==> config.mk <==
export PLATFORM = asap7
export DESIGN_NAME = reg_operand_fetch
export DESIGN_NICKNAME = d
export VERILOG_FILES = /design/src/rtl/reg_operand_fetch.sv
export SDC_FILE = /design/constraint.sdc
export NUM_CORES = 1
export LEC_CHECK = 0
export BUFFER_PORTS_ARGS = -buffer_cell BUFx2_ASAP7_75t_R
export CAP_MARGIN = 20
export CELL_PAD_IN_SITES_DETAIL_PLACEMENT = 1
export CELL_PAD_IN_SITES_GLOBAL_PLACEMENT = 2
export CORE_MARGIN = 1
export CORE_UTILIZATION = 25
export CORNER = TC
export DETAILED_ROUTE_END_ITERATION = 7
export PLACE_DENSITY = 0.6
export REMOVE_ABC_BUFFERS = 1
export SETUP_SLACK_MARGIN = 10.0
export SYNTH_ARGS = -nofsm -noshare
export SYNTH_HDL_FRONTEND = slang
export SYNTH_SLANG_ARGS = --single-unit
==> constraint.sdc <==
# times in ps, capacitances in fF
create_clock -name clk -period 370 [get_ports clk]
set_clock_uncertainty 10 [all_clocks]
set_input_delay 18.5 -clock clk [delete_from_list [all_inputs] [get_ports clk]]
set_output_delay 18.5 -clock clk [all_outputs]
set_load 5 [all_outputs]
==> src/rtl/reg_operand_fetch.sv <==
// Operand fetch stage: 2**ADDR_W general registers with a load port, and a one-deep
// valid/ready output register that returns two source operands with write forwarding.
module reg_operand_fetch #(
    parameter int DATA_W = 16,
    parameter int ADDR_W = 3
) (
    input  logic              clk,
    input  logic              rst,
    input  logic              load,
    input  logic [ADDR_W-1:0] wr_addr,
    input  logic [DATA_W-1:0] d_in,
    input  logic              rd_req,
    input  logic [ADDR_W-1:0] rd_addr_a,
    input  logic [ADDR_W-1:0] rd_addr_b,
    output logic              rd_ready,
    output logic              out_valid,
    input  logic              out_ready,
    output logic [DATA_W-1:0] d_out_a,
    output logic [DATA_W-1:0] d_out_b
);

    localparam int NREGS = 1 << ADDR_W;

    typedef enum logic {
        EMPTY = 1'b0,
        FULL  = 1'b1
    } state_e;

    state_e            state_q;
    logic [DATA_W-1:0] bank_q [NREGS];
    logic [DATA_W-1:0] op_a_q, op_b_q;
    logic [ADDR_W-1:0] src_a_q, src_b_q;

    logic [DATA_W-1:0] op_a_d, op_b_d;
    logic              accept;
    logic              hit_a, hit_b;

    assign rd_ready = (state_q == EMPTY) || out_ready;
    assign accept   = rd_req && rd_ready;

    // A write landing on a held source address must reach the stalled operand.
    assign hit_a = load && (wr_addr == src_a_q);
    assign hit_b = load && (wr_addr == src_b_q);

    always_comb begin
        // NOTE: every always_comb output gets a default first, otherwise a path
        // that skips the assignment infers a latch.
        op_a_d = bank_q[rd_addr_a];
        op_b_d = bank_q[rd_addr_b];
        if (load && (wr_addr == rd_addr_a)) begin
            op_a_d = d_in;
        end
        if (load && (wr_addr == rd_addr_b)) begin
            op_b_d = d_in;
        end
    end

    always_ff @(posedge clk) begin
        // NOTE: bank_q is a flop array, not a RAM macro, so it is cleared on reset
        // like any other register; a RAM would have to be cleared by a sweep.
        if (rst) begin
            for (int i = 0; i < NREGS; i++) begin
                bank_q[i] <= '0;
            end
        end else if (load) begin
            bank_q[wr_addr] <= d_in;
        end
    end

    always_ff @(posedge clk) begin
        // NOTE: sequential state uses non-blocking assignments so every flop
        // samples pre-edge values regardless of statement order.
        if (rst) begin
            state_q <= EMPTY;
            op_a_q  <= '0;
            op_b_q  <= '0;
            src_a_q <= '0;
            src_b_q <= '0;
        end else begin
            case (state_q)
                EMPTY: begin
                    if (accept) begin
                        state_q <= FULL;
                        op_a_q  <= op_a_d;
                        op_b_q  <= op_b_d;
                        src_a_q <= rd_addr_a;
                        src_b_q <= rd_addr_b;
                    end
                end
                FULL: begin
                    if (accept) begin
                        op_a_q  <= op_a_d;
                        op_b_q  <= op_b_d;
                        src_a_q <= rd_addr_a;
                        src_b_q <= rd_addr_b;
                    end else if (out_ready) begin
                        state_q <= EMPTY;
                    end else begin
                        if (hit_a) begin
                            op_a_q <= d_in;
                        end
                        if (hit_b) begin
                            op_b_q <= d_in;
                        end
                    end
                end
                default: state_q <= EMPTY;
            endcase
        end
    end

    assign out_valid = (state_q == FULL);
    assign d_out_a   = op_a_q;
    assign d_out_b   = op_b_q;

endmodule

==> results_dict.tcl, run 1 <==
set metrics [dict create \
    setup_tns_ps 0 \
    initial_utilization 0.252 \
    yosys.area.top_type "DFFHQNx1" \
    peakVddDrop_mv 4.25 \
    synth_seq_cells 167 \
    fin_crit_sh 0.810 \
    grt_pass1_wl_um 6090 \
    final-setup-viol-count 0 \
    routed_via_density 7.63 \
    r2r_start "out_valid$_SDFF_PP0_" \
    diodes 0 \
    max_cap_viol_count 0 \
    avgSynthCellArea_um2 0.122 \
    synth_top_cell_area_share 0.340 \
    dr.first_iter.drc_count 150 \
    status "finished clean" \
    leakage_uw 0.148 \
    yosys_warnings 1 \
    report.final.slew_viol_count 0 \
    htreeDepth 4 \
    hold_ws_ps 10.1 \
    syn_area_um2 143 \
    die_area_um2 672 \
    track_usage 0.0752 \
    fmax_ghz 3.34 \
    rows 88 \
    final_nets 1262 \
    grt_max_degree 72 \
    cts-buffers-inserted 17 \
    chipHeight_um 25.9 \
    critPathKind "flip-flop to flip-flop" \
    tightest_slew_ps 187 \
    cts_sinks 167 \
    cp_max_fo 16 \
    drtPass1Iterations 4 \
    cp.arrival_ps 355 \
    rsz0062_at_grt "no" \
    dp_hpwl_um 2620 \
    cp-start-kind "flip-flop" \
    min_from "d_in[6]" \
    cts_setup_buffers 0 \
    r2r_setup_slack_ps 70 \
    finalCriticalPeriod_ps 300 \
    drcViolationCount 0 \
    min_path_cells 6 \
    finalHoldViolCount 0 \
    cts_resized 0 \
    finalPower_uw 1560 \
    drtAntennaViolNets 0 \
    r2r_end "d_out_a[7]$_SDFFE_PP0P_" \
    area_growth_syn_to_layout_pct 12.0 \
    dpl_cell_area_um2 147 \
    cts_tree "built" \
    ys_top_cells_by_area "DFFHQNx1 (34%), OA211x2 (12%), NAND2x1 (9.2%), OA21x2 (6.8%), OAI21x1 (6.5%)" \
    grt_pass1_vias 9857 \
    layout-drive-gt1-share 0.390 \
    cts-root-buf "BUFx8" \
    routed_wl_um 4200 \
    clkTransAtPathRegs_ps 16 \
    required_ps 425 \
    io_pins 64 \
    synth_cell_types 29 \
    clk_latency_ps 82 \
    globalplace.congestion 0.547 \
    whs_endpoint "d_out_b[6]$_SDFFE_PP0P_" \
    hp-class "primary input to flip-flop" \
    power_density_nw_per_um2 9700 \
    ff2ff_path_depth 6 \
    cp-end-kind "flip-flop" \
    clock_path_buffers 2 \
    wl_per_cell_um 2.95 \
    relSlewSlack 0.416 \
    grt_overflow_total 0 \
    synth_cells 1169 \
    port_buffers 63 \
    core_area_um2 567 \
    die_x_um 25.9 \
    ys_seq_area_frac 0.340 \
    n_fill_cell 3006 \
    stdcell_area_um2 160 \
    vias 10800 \
]
-- cell usage after synthesis (all sizes together) --
| cell type | instances |
|---|---|
| XNOR2 | 12 |
| AO22 | 15 |
| NOR2 | 5 |
| OR3 | 98 |
| OR2 | 3 |
| OA211 | 151 |
| AND5 | 3 |
| AND4 | 2 |
| INV | 139 |
| AO31 | 15 |
| BUF | 124 |
| DFFHQN | 167 |
| NAND2 | 151 |
| OR4 | 3 |
| NOR3 | 16 |
| AND3 | 16 |
| OA21 | 96 |
| AOI21 | 2 |
| OR5 | 1 |
| AND2 | 1 |
| OAI21 | 80 |
| AO21 | 69 |
-- placed cells by master (no fill, tap or decap), types with 26 or more instances in the layout --
master,Yosys,final
NAND2x1,151,151
DFFHQNx1,167,167
AO21x1,69,69
INVx1,139,139
BUFx3,25,26
BUFx2,91,126
OAI21x1,80,80
OA21x2,96,96
OA211x2,151,151
OR3x1,98,98
-- routing by layer --
layer | wire length [um] | share of wire | track usage
M7 | 0 | 0 | 0
M6 | 0 | 0 | 0
M5 | 57 | 0.014 | 0.0141
M4 | 169 | 0.040 | 0.0131
M3 | 2040 | 0.49 | 0.153
M2 | 1930 | 0.46 | 0.183
-- how the worst max path moves through the flow --
stage                         start                        to  slack [ps]
2_1_floorplan  out_valid$_SDFF_PP0_   d_out_a[0]$_SDFFE_PP0P_          43
3_3_place_gp           rd_addr_a[1]  d_out_a[10]$_SDFFE_PP0P_          66
3_5_place_dp           rd_addr_a[0]  d_out_a[11]$_SDFFE_PP0P_          66
4_1_cts        out_valid$_SDFF_PP0_   d_out_a[7]$_SDFFE_PP0P_          72
5_1_grt        out_valid$_SDFF_PP0_   d_out_a[7]$_SDFFE_PP0P_          60
6_report       out_valid$_SDFF_PP0_   d_out_a[7]$_SDFFE_PP0P_          70
-- cell type report --
type,instances,area [um2],share of cell area
Multi-Input combinational cell,739,78.4,0.489
Timing Repair Buffer,168,13.8,0.0861
Tap cell,176,5.13,0.0320
Clock buffer,26,7.68,0.0479
Inverter,139,6.08,0.0379
Sequential cell,167,48.7,0.304
Clock inverter,5,0.467,0.00291
-- power by group --
part	internal [uW]	switching, uW	leakage [uW]	total [uW]
logic	125	145	0.0986	270
registers	572	20.6	0.0371	592
clock network	449	245	0.0126	693
total	1140	410	0.148	1560
-- cell families after synthesis --
kind of cell              share of synthesized area
and+or+nand+nor                               0.194
AOI/OAI and AO/OA                             0.340
DFF                                           0.340
buffers and inverters                         0.112
xor gates and xnor gates                     0.0140
-- state kept, by name, summed over array words and instances, names as in the netlist --
name,count
bank_q,128
d_out_a,16
d_out_b,16
src_a_q,3
src_b_q,3
out_valid,1
-- critical path, stage by stage (launching register included) --
cell      delay, ps
DFFHQNx1         60
OR2x2            36
NAND2x1          41
OA21x2           36
BUFx3            34
AO21x1           27
OA211x2          26
-- per-stage QoR --
step,setup slack (ps),util,instances
after global routing,60.0,0.283,1420
final,70.3,0.283,1420
after detailed placement,66.4,0.260,1324
after global placement,65.6,0.260,1324
after CTS,71.9,0.283,1420
after floorplan,43.2,-,1045
-- timing repair --
action	4_1_cts	5_1_grt
hold buffers	65	0
endpoints found under the setup margin	0	0
hold endpoints to repair	167	0
(Power assumes the default switching activity.)
==> run 2, diff against run 1 <==
Settings changed: ABC_AREA set to 1.
Clock period 370 ps to 310 ps, I/O delays scaled along.
==> run 2 against run 1 <==
  * Die area grew 1.6%
  * Count of clock-buffer cells in the layout grew 5
  * Wire length grew 12%
  * Synthesized cell count grew 2.9%
  * Fmax grew 5.2%
  * Cell count grew 7.1%
  * Via count grew 4.2%
  * Largest cell class unchanged
==> results_dict.tcl, run 2 <==
set metrics [dict create \
    layout_commonest_cell "INVx1" \
    synth_seq_cells 167 \
    ys_top_cells_by_count "INVx1 (195), OAI21x1 (174), DFFHQNx1 (167)" \
    synth_top_cell_area_share 0.334 \
    routed_via_density 7.42 \
    cp.arrival_ps 341 \
    relSlewSlack 0.649 \
    cts_tree "built" \
    yosysMostFrequentCell "INVx1" \
    min_path_cells 7 \
    layout-drive-gt1-share 0.236 \
    top_register "bank_q" \
    clock_path_buffers 2 \
    core_area_um2 579 \
    fmax_ghz 3.51 \
    critPathKind "flip-flop to flip-flop" \
    min_from "d_in[5]" \
    vias 11300 \
    yosys_warnings 1 \
    synth_cells 1203 \
    grt_pass1_wl_um 6640 \
    cts-buffers-inserted 17 \
    finalWorstSetupSlack_ps 25.2 \
    grt_max_degree 46 \
    avgSynthCellArea_um2 0.121 \
    syn_area_um2 146 \
    leakage_uw 0.137 \
    cts_resized 0 \
    finalCriticalPeriod_ps 285 \
    cts_sinks 167 \
    io_pins 64 \
    most-common-layout-cells "INVx1 (193), OAI21x1 (174), DFFHQNx1 (167), BUFx2 (152), NOR2x1 (146)" \
    r2r_end "d_out_a[5]$_SDFFE_PP0P_" \
    die_area_um2 683 \
    wl_per_cell_um 3.09 \
    power_density_nw_per_um2 11000 \
    port_buffers 63 \
    clkTransAtPathRegs_ps 14 \
    dp_hpwl_um 3030 \
    rsz0062_at_grt "no" \
    grt_overflow_total 0 \
    tightest_slew_ps 112 \
    synth_cell_types 27 \
    pre_cts_slack_ps 20.6 \
    ff2ff_path_depth 8 \
    cts-root-buf "BUFx8" \
    required_ps 366 \
    htreeDepth 4 \
    r2r_start "out_valid$_SDFF_PP0_" \
    report.final.slew_viol_count 0 \
    chipHeight_um 26.1 \
    yosys.area.top_type "DFFHQNx1" \
    rows 89 \
    cp-end-kind "flip-flop" \
    fin_util 0.290 \
    cp_max_fo 16 \
    ys_seq_area_frac 0.334 \
    drtAntennaViolNets 0 \
    final-setup-viol-count 0 \
    hp-class "primary input to flip-flop" \
    diodes 0 \
    peakVddDrop_mv 4.27 \
    dr.first_iter.drc_count 88 \
    grt_pass1_vias 10300 \
    largest_reg_flops 128 \
    status "finished clean" \
    globalplace.congestion 0.546 \
    async_flop_share 0 \
    cp-start-kind "flip-flop" \
    track_usage 0.0843 \
    r2r_setup_slack_ps 25 \
    die_x_um 26.1 \
    whs_endpoint "d_out_b[5]$_SDFFE_PP0P_" \
    routed_wl_um 4690 \
    fin_crit_sh 0.919 \
    initial_utilization 0.252 \
    clk_latency_ps 83 \
    area_growth_syn_to_layout_pct 15.3 \
    ys_top_cells_by_area "DFFHQNx1 (33%), OAI21x1 (14%), AO22x1 (12%), NOR2x1 (8.8%), AOI21x1 (8.7%)" \
    synth_ff_type "DFFHQNx1" \
    finalHoldViolCount 0 \
    drtPass1Iterations 3 \
    drcViolationCount 0 \
    final_nets 1360 \
    max_cap_viol_count 0 \
]
-- run 2: changes by cell type after synthesis, moves of 56 or more --
cell / previous run / this run
OAI21x1: 80 / 174
AOI21x1: 2 / 109
AO22x1: 5 / 128
INVx1: 139 / 195
OA211x2: 151 / 0
NAND2x1: 151 / 66
OR3x1: 98 / 0
NOR2x1: 3 / 146
-- run 2: through the flow --
step	std cells	TNS, ps	total power (uW)	hold slack (ps)	cell area, um2
final	1521	0	1850	5.12	168
after floorplan	1106	-4427	916	0.209	138
after global placement	1399	0	1020	36.1	153
after detailed placement	1399	0	1030	36.1	153
after CTS	1518	0	1860	3.41	168
after global routing	1521	0	1900	3.19	168
-- run 2: layout make-up --
| type | count | area (um2) |
|---|---|---|
| Clock buffer | 31 | 8.03 |
| Clock inverter | 1 | 0.0729 |
| Fill cell | 3102 | 411 |
| Inverter | 203 | 9.11 |
| Multi-Input combinational cell | 736 | 80.0 |
| Sequential cell | 167 | 48.7 |
| Tap cell | 178 | 5.19 |
| Timing Repair Buffer | 205 | 16.8 |
-- run 2: per-layer routing --
| layer | track usage | part of all wire | vias to the layer above | wire, um |
|---|---|---|---|---|
| M7 | 0 | 0 | - | 0 |
| M6 | 0 | 0 | 0 | 0 |
| M5 | 0.0179 | 0.016 | 0 | 74 |
| M4 | 0.0161 | 0.050 | 72 | 236 |
| M3 | 0.172 | 0.49 | 403 | 2320 |
| M2 | 0.202 | 0.44 | 6612 | 2060 |
| M1 | - | - | 4202 | - |
-- run 2: how the worst max path moves through the flow --
stage	startpoint	end	slack (ps)	cells after the start
after floorplan	rd_addr_b[1]	d_out_b[14]$_SDFFE_PP0P_	-208	8
after detailed placement	out_valid$_SDFF_PP0_	d_out_b[6]$_SDFFE_PP0P_	21	9
after global placement	out_valid$_SDFF_PP0_	d_out_b[3]$_SDFFE_PP0P_	23	9
after CTS	out_valid$_SDFF_PP0_	d_out_b[5]$_SDFFE_PP0P_	14	9
final	out_valid$_SDFF_PP0_	d_out_a[5]$_SDFFE_PP0P_	25	8
after global routing	out_valid$_SDFF_PP0_	d_out_a[10]$_SDFFE_PP0P_	17	9
-- run 2: report_power, final --
group	leakage [uW]	internal (uW)	switching (uW)	total, uW
Combinational	0.0880	120	218	338
Sequential	0.0369	675	13.0	688
Clock	0.0125	541	285	825
Total	0.137	1330	516	1850
-- run 2: timing repair --
action,CTS,global route
setup buffers,0,3
setup endpoints to repair,0,21
endpoints found under the hold margin,167,0
hold buffers,87,0
-- run 2: cells by family (layout without fill, tap and decap cells) --
family / after synthesis / in the layout / share of synthesized area
buffers and inverters: 300 / 440 / 0.116
and+or+nand+nor: 228 / 228 / 0.139
DFF: 167 / 167 / 0.334
xor gates and xnor gates: 10 / 10 / 0.0111
AOI/OAI and AO/OA: 498 / 498 / 0.399
-- run 2: worst max-delay path, cell delays in order, from the launching register on --
cell and delay, ps:
DFFHQNx1 61, NOR2x2 24, NAND2x1 19, OR2x2 23, OAI21x1 17, INVx3 42, AOI21x1 21, BUFx2 25
AOI21x1 11
==> run 3, diff against run 2 <==
Settings changed: CORE_ASPECT_RATIO set to 2.
==> run 3 against run 2 <==
  * Critical path depth decreased by 1
  * First-iteration DRC count rose by 30%
  * Largest power group unchanged
  * Cell count up 3.0%
  * Via count decreased by 0.50%
  * Hold slack got worse by 0.23 ps
  * Count of clock-buffer cells in the layout fell by 3
  * Critical endpoint is now d_out_a[6]$_SDFFE_PP0P_
  * Cell area fell by 0.36%
==> results_dict.tcl, run 3 (synthesis results as in run 2) <==
set metrics [dict create \
    wl_per_cell_um 2.98 \
    rsz0062_at_grt "yes" \
    placed_cells_incl_taps 1466 \
    cts-buffers-inserted 17 \
    p_seq_frac 0.380 \
    initial_utilization 0.252 \
    globalplace.congestion 0.554 \
    wl_m4_um 255 \
    cp-start-kind "flip-flop" \
    dpl_cell_area_um2 154 \
    finalHoldViolCount 0 \
    vias 11200 \
    p_switching_uw 517 \
    drtPass1Iterations 4 \
    relSlewSlack 0.535 \
    wl_m2_um 1880 \
    hold_ws_ps 4.89 \
    io_pins 64 \
    hp-class "primary input to flip-flop" \
    rows 126 \
    m3_wirelength_um 2450 \
    drtAntennaViolNets 0 \
    grt_pass1_vias 10400 \
    area_growth_syn_to_layout_pct 14.9 \
    final_nets 1332 \
    fin_crit_sh 0.946 \
    top_register "bank_q" \
    die_area_um2 689 \
    instances_no_fill 1566 \
    leakage_uw 0.133 \
    clock_path_buffers 2 \
    clkTransAtPathRegs_ps 14 \
    report.final.slew_viol_count 0 \
    layout_commonest_cell "INVx1" \
    core_area_um2 579 \
    routed_via_density 7.17 \
    drcViolationCount 0 \
    largest_reg_flops 128 \
    switching_share 0.286 \
    stdcell_area_um2 167 \
    p_int_uw 1290 \
    track_usage 0.0823 \
    cp_max_fo 16 \
    tightest_slew_ps 149 \
    layout-drive-gt1-share 0.219 \
    p_clk_frac 0.435 \
    max_cap_viol_count 0 \
    p_comb_frac 0.185 \
    grt_max_degree 39 \
    routed_wl_um 4670 \
    cts_sinks 167 \
    fmax_ghz 3.41 \
    cp.arrival_ps 347 \
    final-setup-viol-count 0 \
    dr.first_iter.drc_count 114 \
    status "finished clean" \
    finalCriticalPeriod_ps 293 \
    cp-end-kind "flip-flop" \
    clk_latency_ps 82 \
    port_buffers 63 \
    required_ps 364 \
    power_density_nw_per_um2 10800 \
    cts_tree "built" \
    dp_hpwl_um 2970 \
    cts-root-buf "BUFx8" \
    diodes 0 \
    most-common-layout-cells "INVx1 (193), OAI21x1 (174), DFFHQNx1 (167), NOR2x1 (146), BUFx2 (130)" \
    critPathKind "flip-flop to flip-flop" \
    grt_pass1_wl_um 6640 \
    die_x_um 19.1 \
    grt_overflow_total 0 \
    peakVddDrop_mv 4.55 \
    htreeDepth 4 \
    chipHeight_um 36.1 \
]
## run 3: through the flow
step	util	total power, uW	worst slack, ps	TNS, ps
after detailed placement	0.267	1020	13.7	0
after floorplan	-	916	-208	-4427
after global routing	0.289	1850	7.20	0
final	0.289	1810	16.8	0
after global placement	0.267	1020	17.8	0
after CTS	0.288	1810	15.6	0
## run 3: metal layers
layer	vias up	share of wire	track usage
M1	4145	-	-
M2	6569	0.40	0.181
M6	0	0	0
M4	49	0.055	0.0171
M7	-	0	0
M5	0	0.017	0.0151
M3	469	0.52	0.182
## run 3: layout make-up
type,instances,area (um2)
clock buffers,28,7.36
clock inverters,3,0.248
fillers,3114,411
inverters,203,9.16
multi-input cells,736,80.0
flip-flops and latches,167,48.7
well taps,252,7.35
repair buffers,177,14.5
## run 3: worst paths after layout
path	start	to	slack [ps]	depth (start not counted)
worst max-delay path	out_valid$_SDFF_PP0_	d_out_a[6]$_SDFFE_PP0P_	17	7
worst min-delay path	d_in[9]	d_out_b[9]$_SDFFE_PP0P_	5	7
worst max register to register	out_valid$_SDFF_PP0_	d_out_a[6]$_SDFFE_PP0P_	17	7
worst min register to register	src_a_q[0]$_SDFFE_PP0P_	src_a_q[0]$_SDFFE_PP0P_	46	1
## run 3: critical path, cell delays in order, from the launching register on
cell	delay (ps)
DFFHQNx1	61
NOR2x2	24
NOR2x2	28
INVx2	28
OAI21x1	23
BUFx3	54
OAI21x1	22
AOI21x1	16
## run 3: timing repair
action,4_1_cts,5_1_grt
hold buffers,61,2
hold endpoints to repair,167,4
setup buffers,1,5
cloned,0,0
setup endpoints to repair,6,20
gates resized for setup,3,3
pin swaps,0,1
## run 3: power by group through the flow
stage          registers [uW]  logic (uW)  clock network (uW)
6_report                  687         335                 786
5_1_grt                   687         351                 812
4_1_cts                   688         333                 792
3_5_place_dp              706         318                   0
3_3_place_gp              706         315                   0
2_1_floorplan             704         212                   0
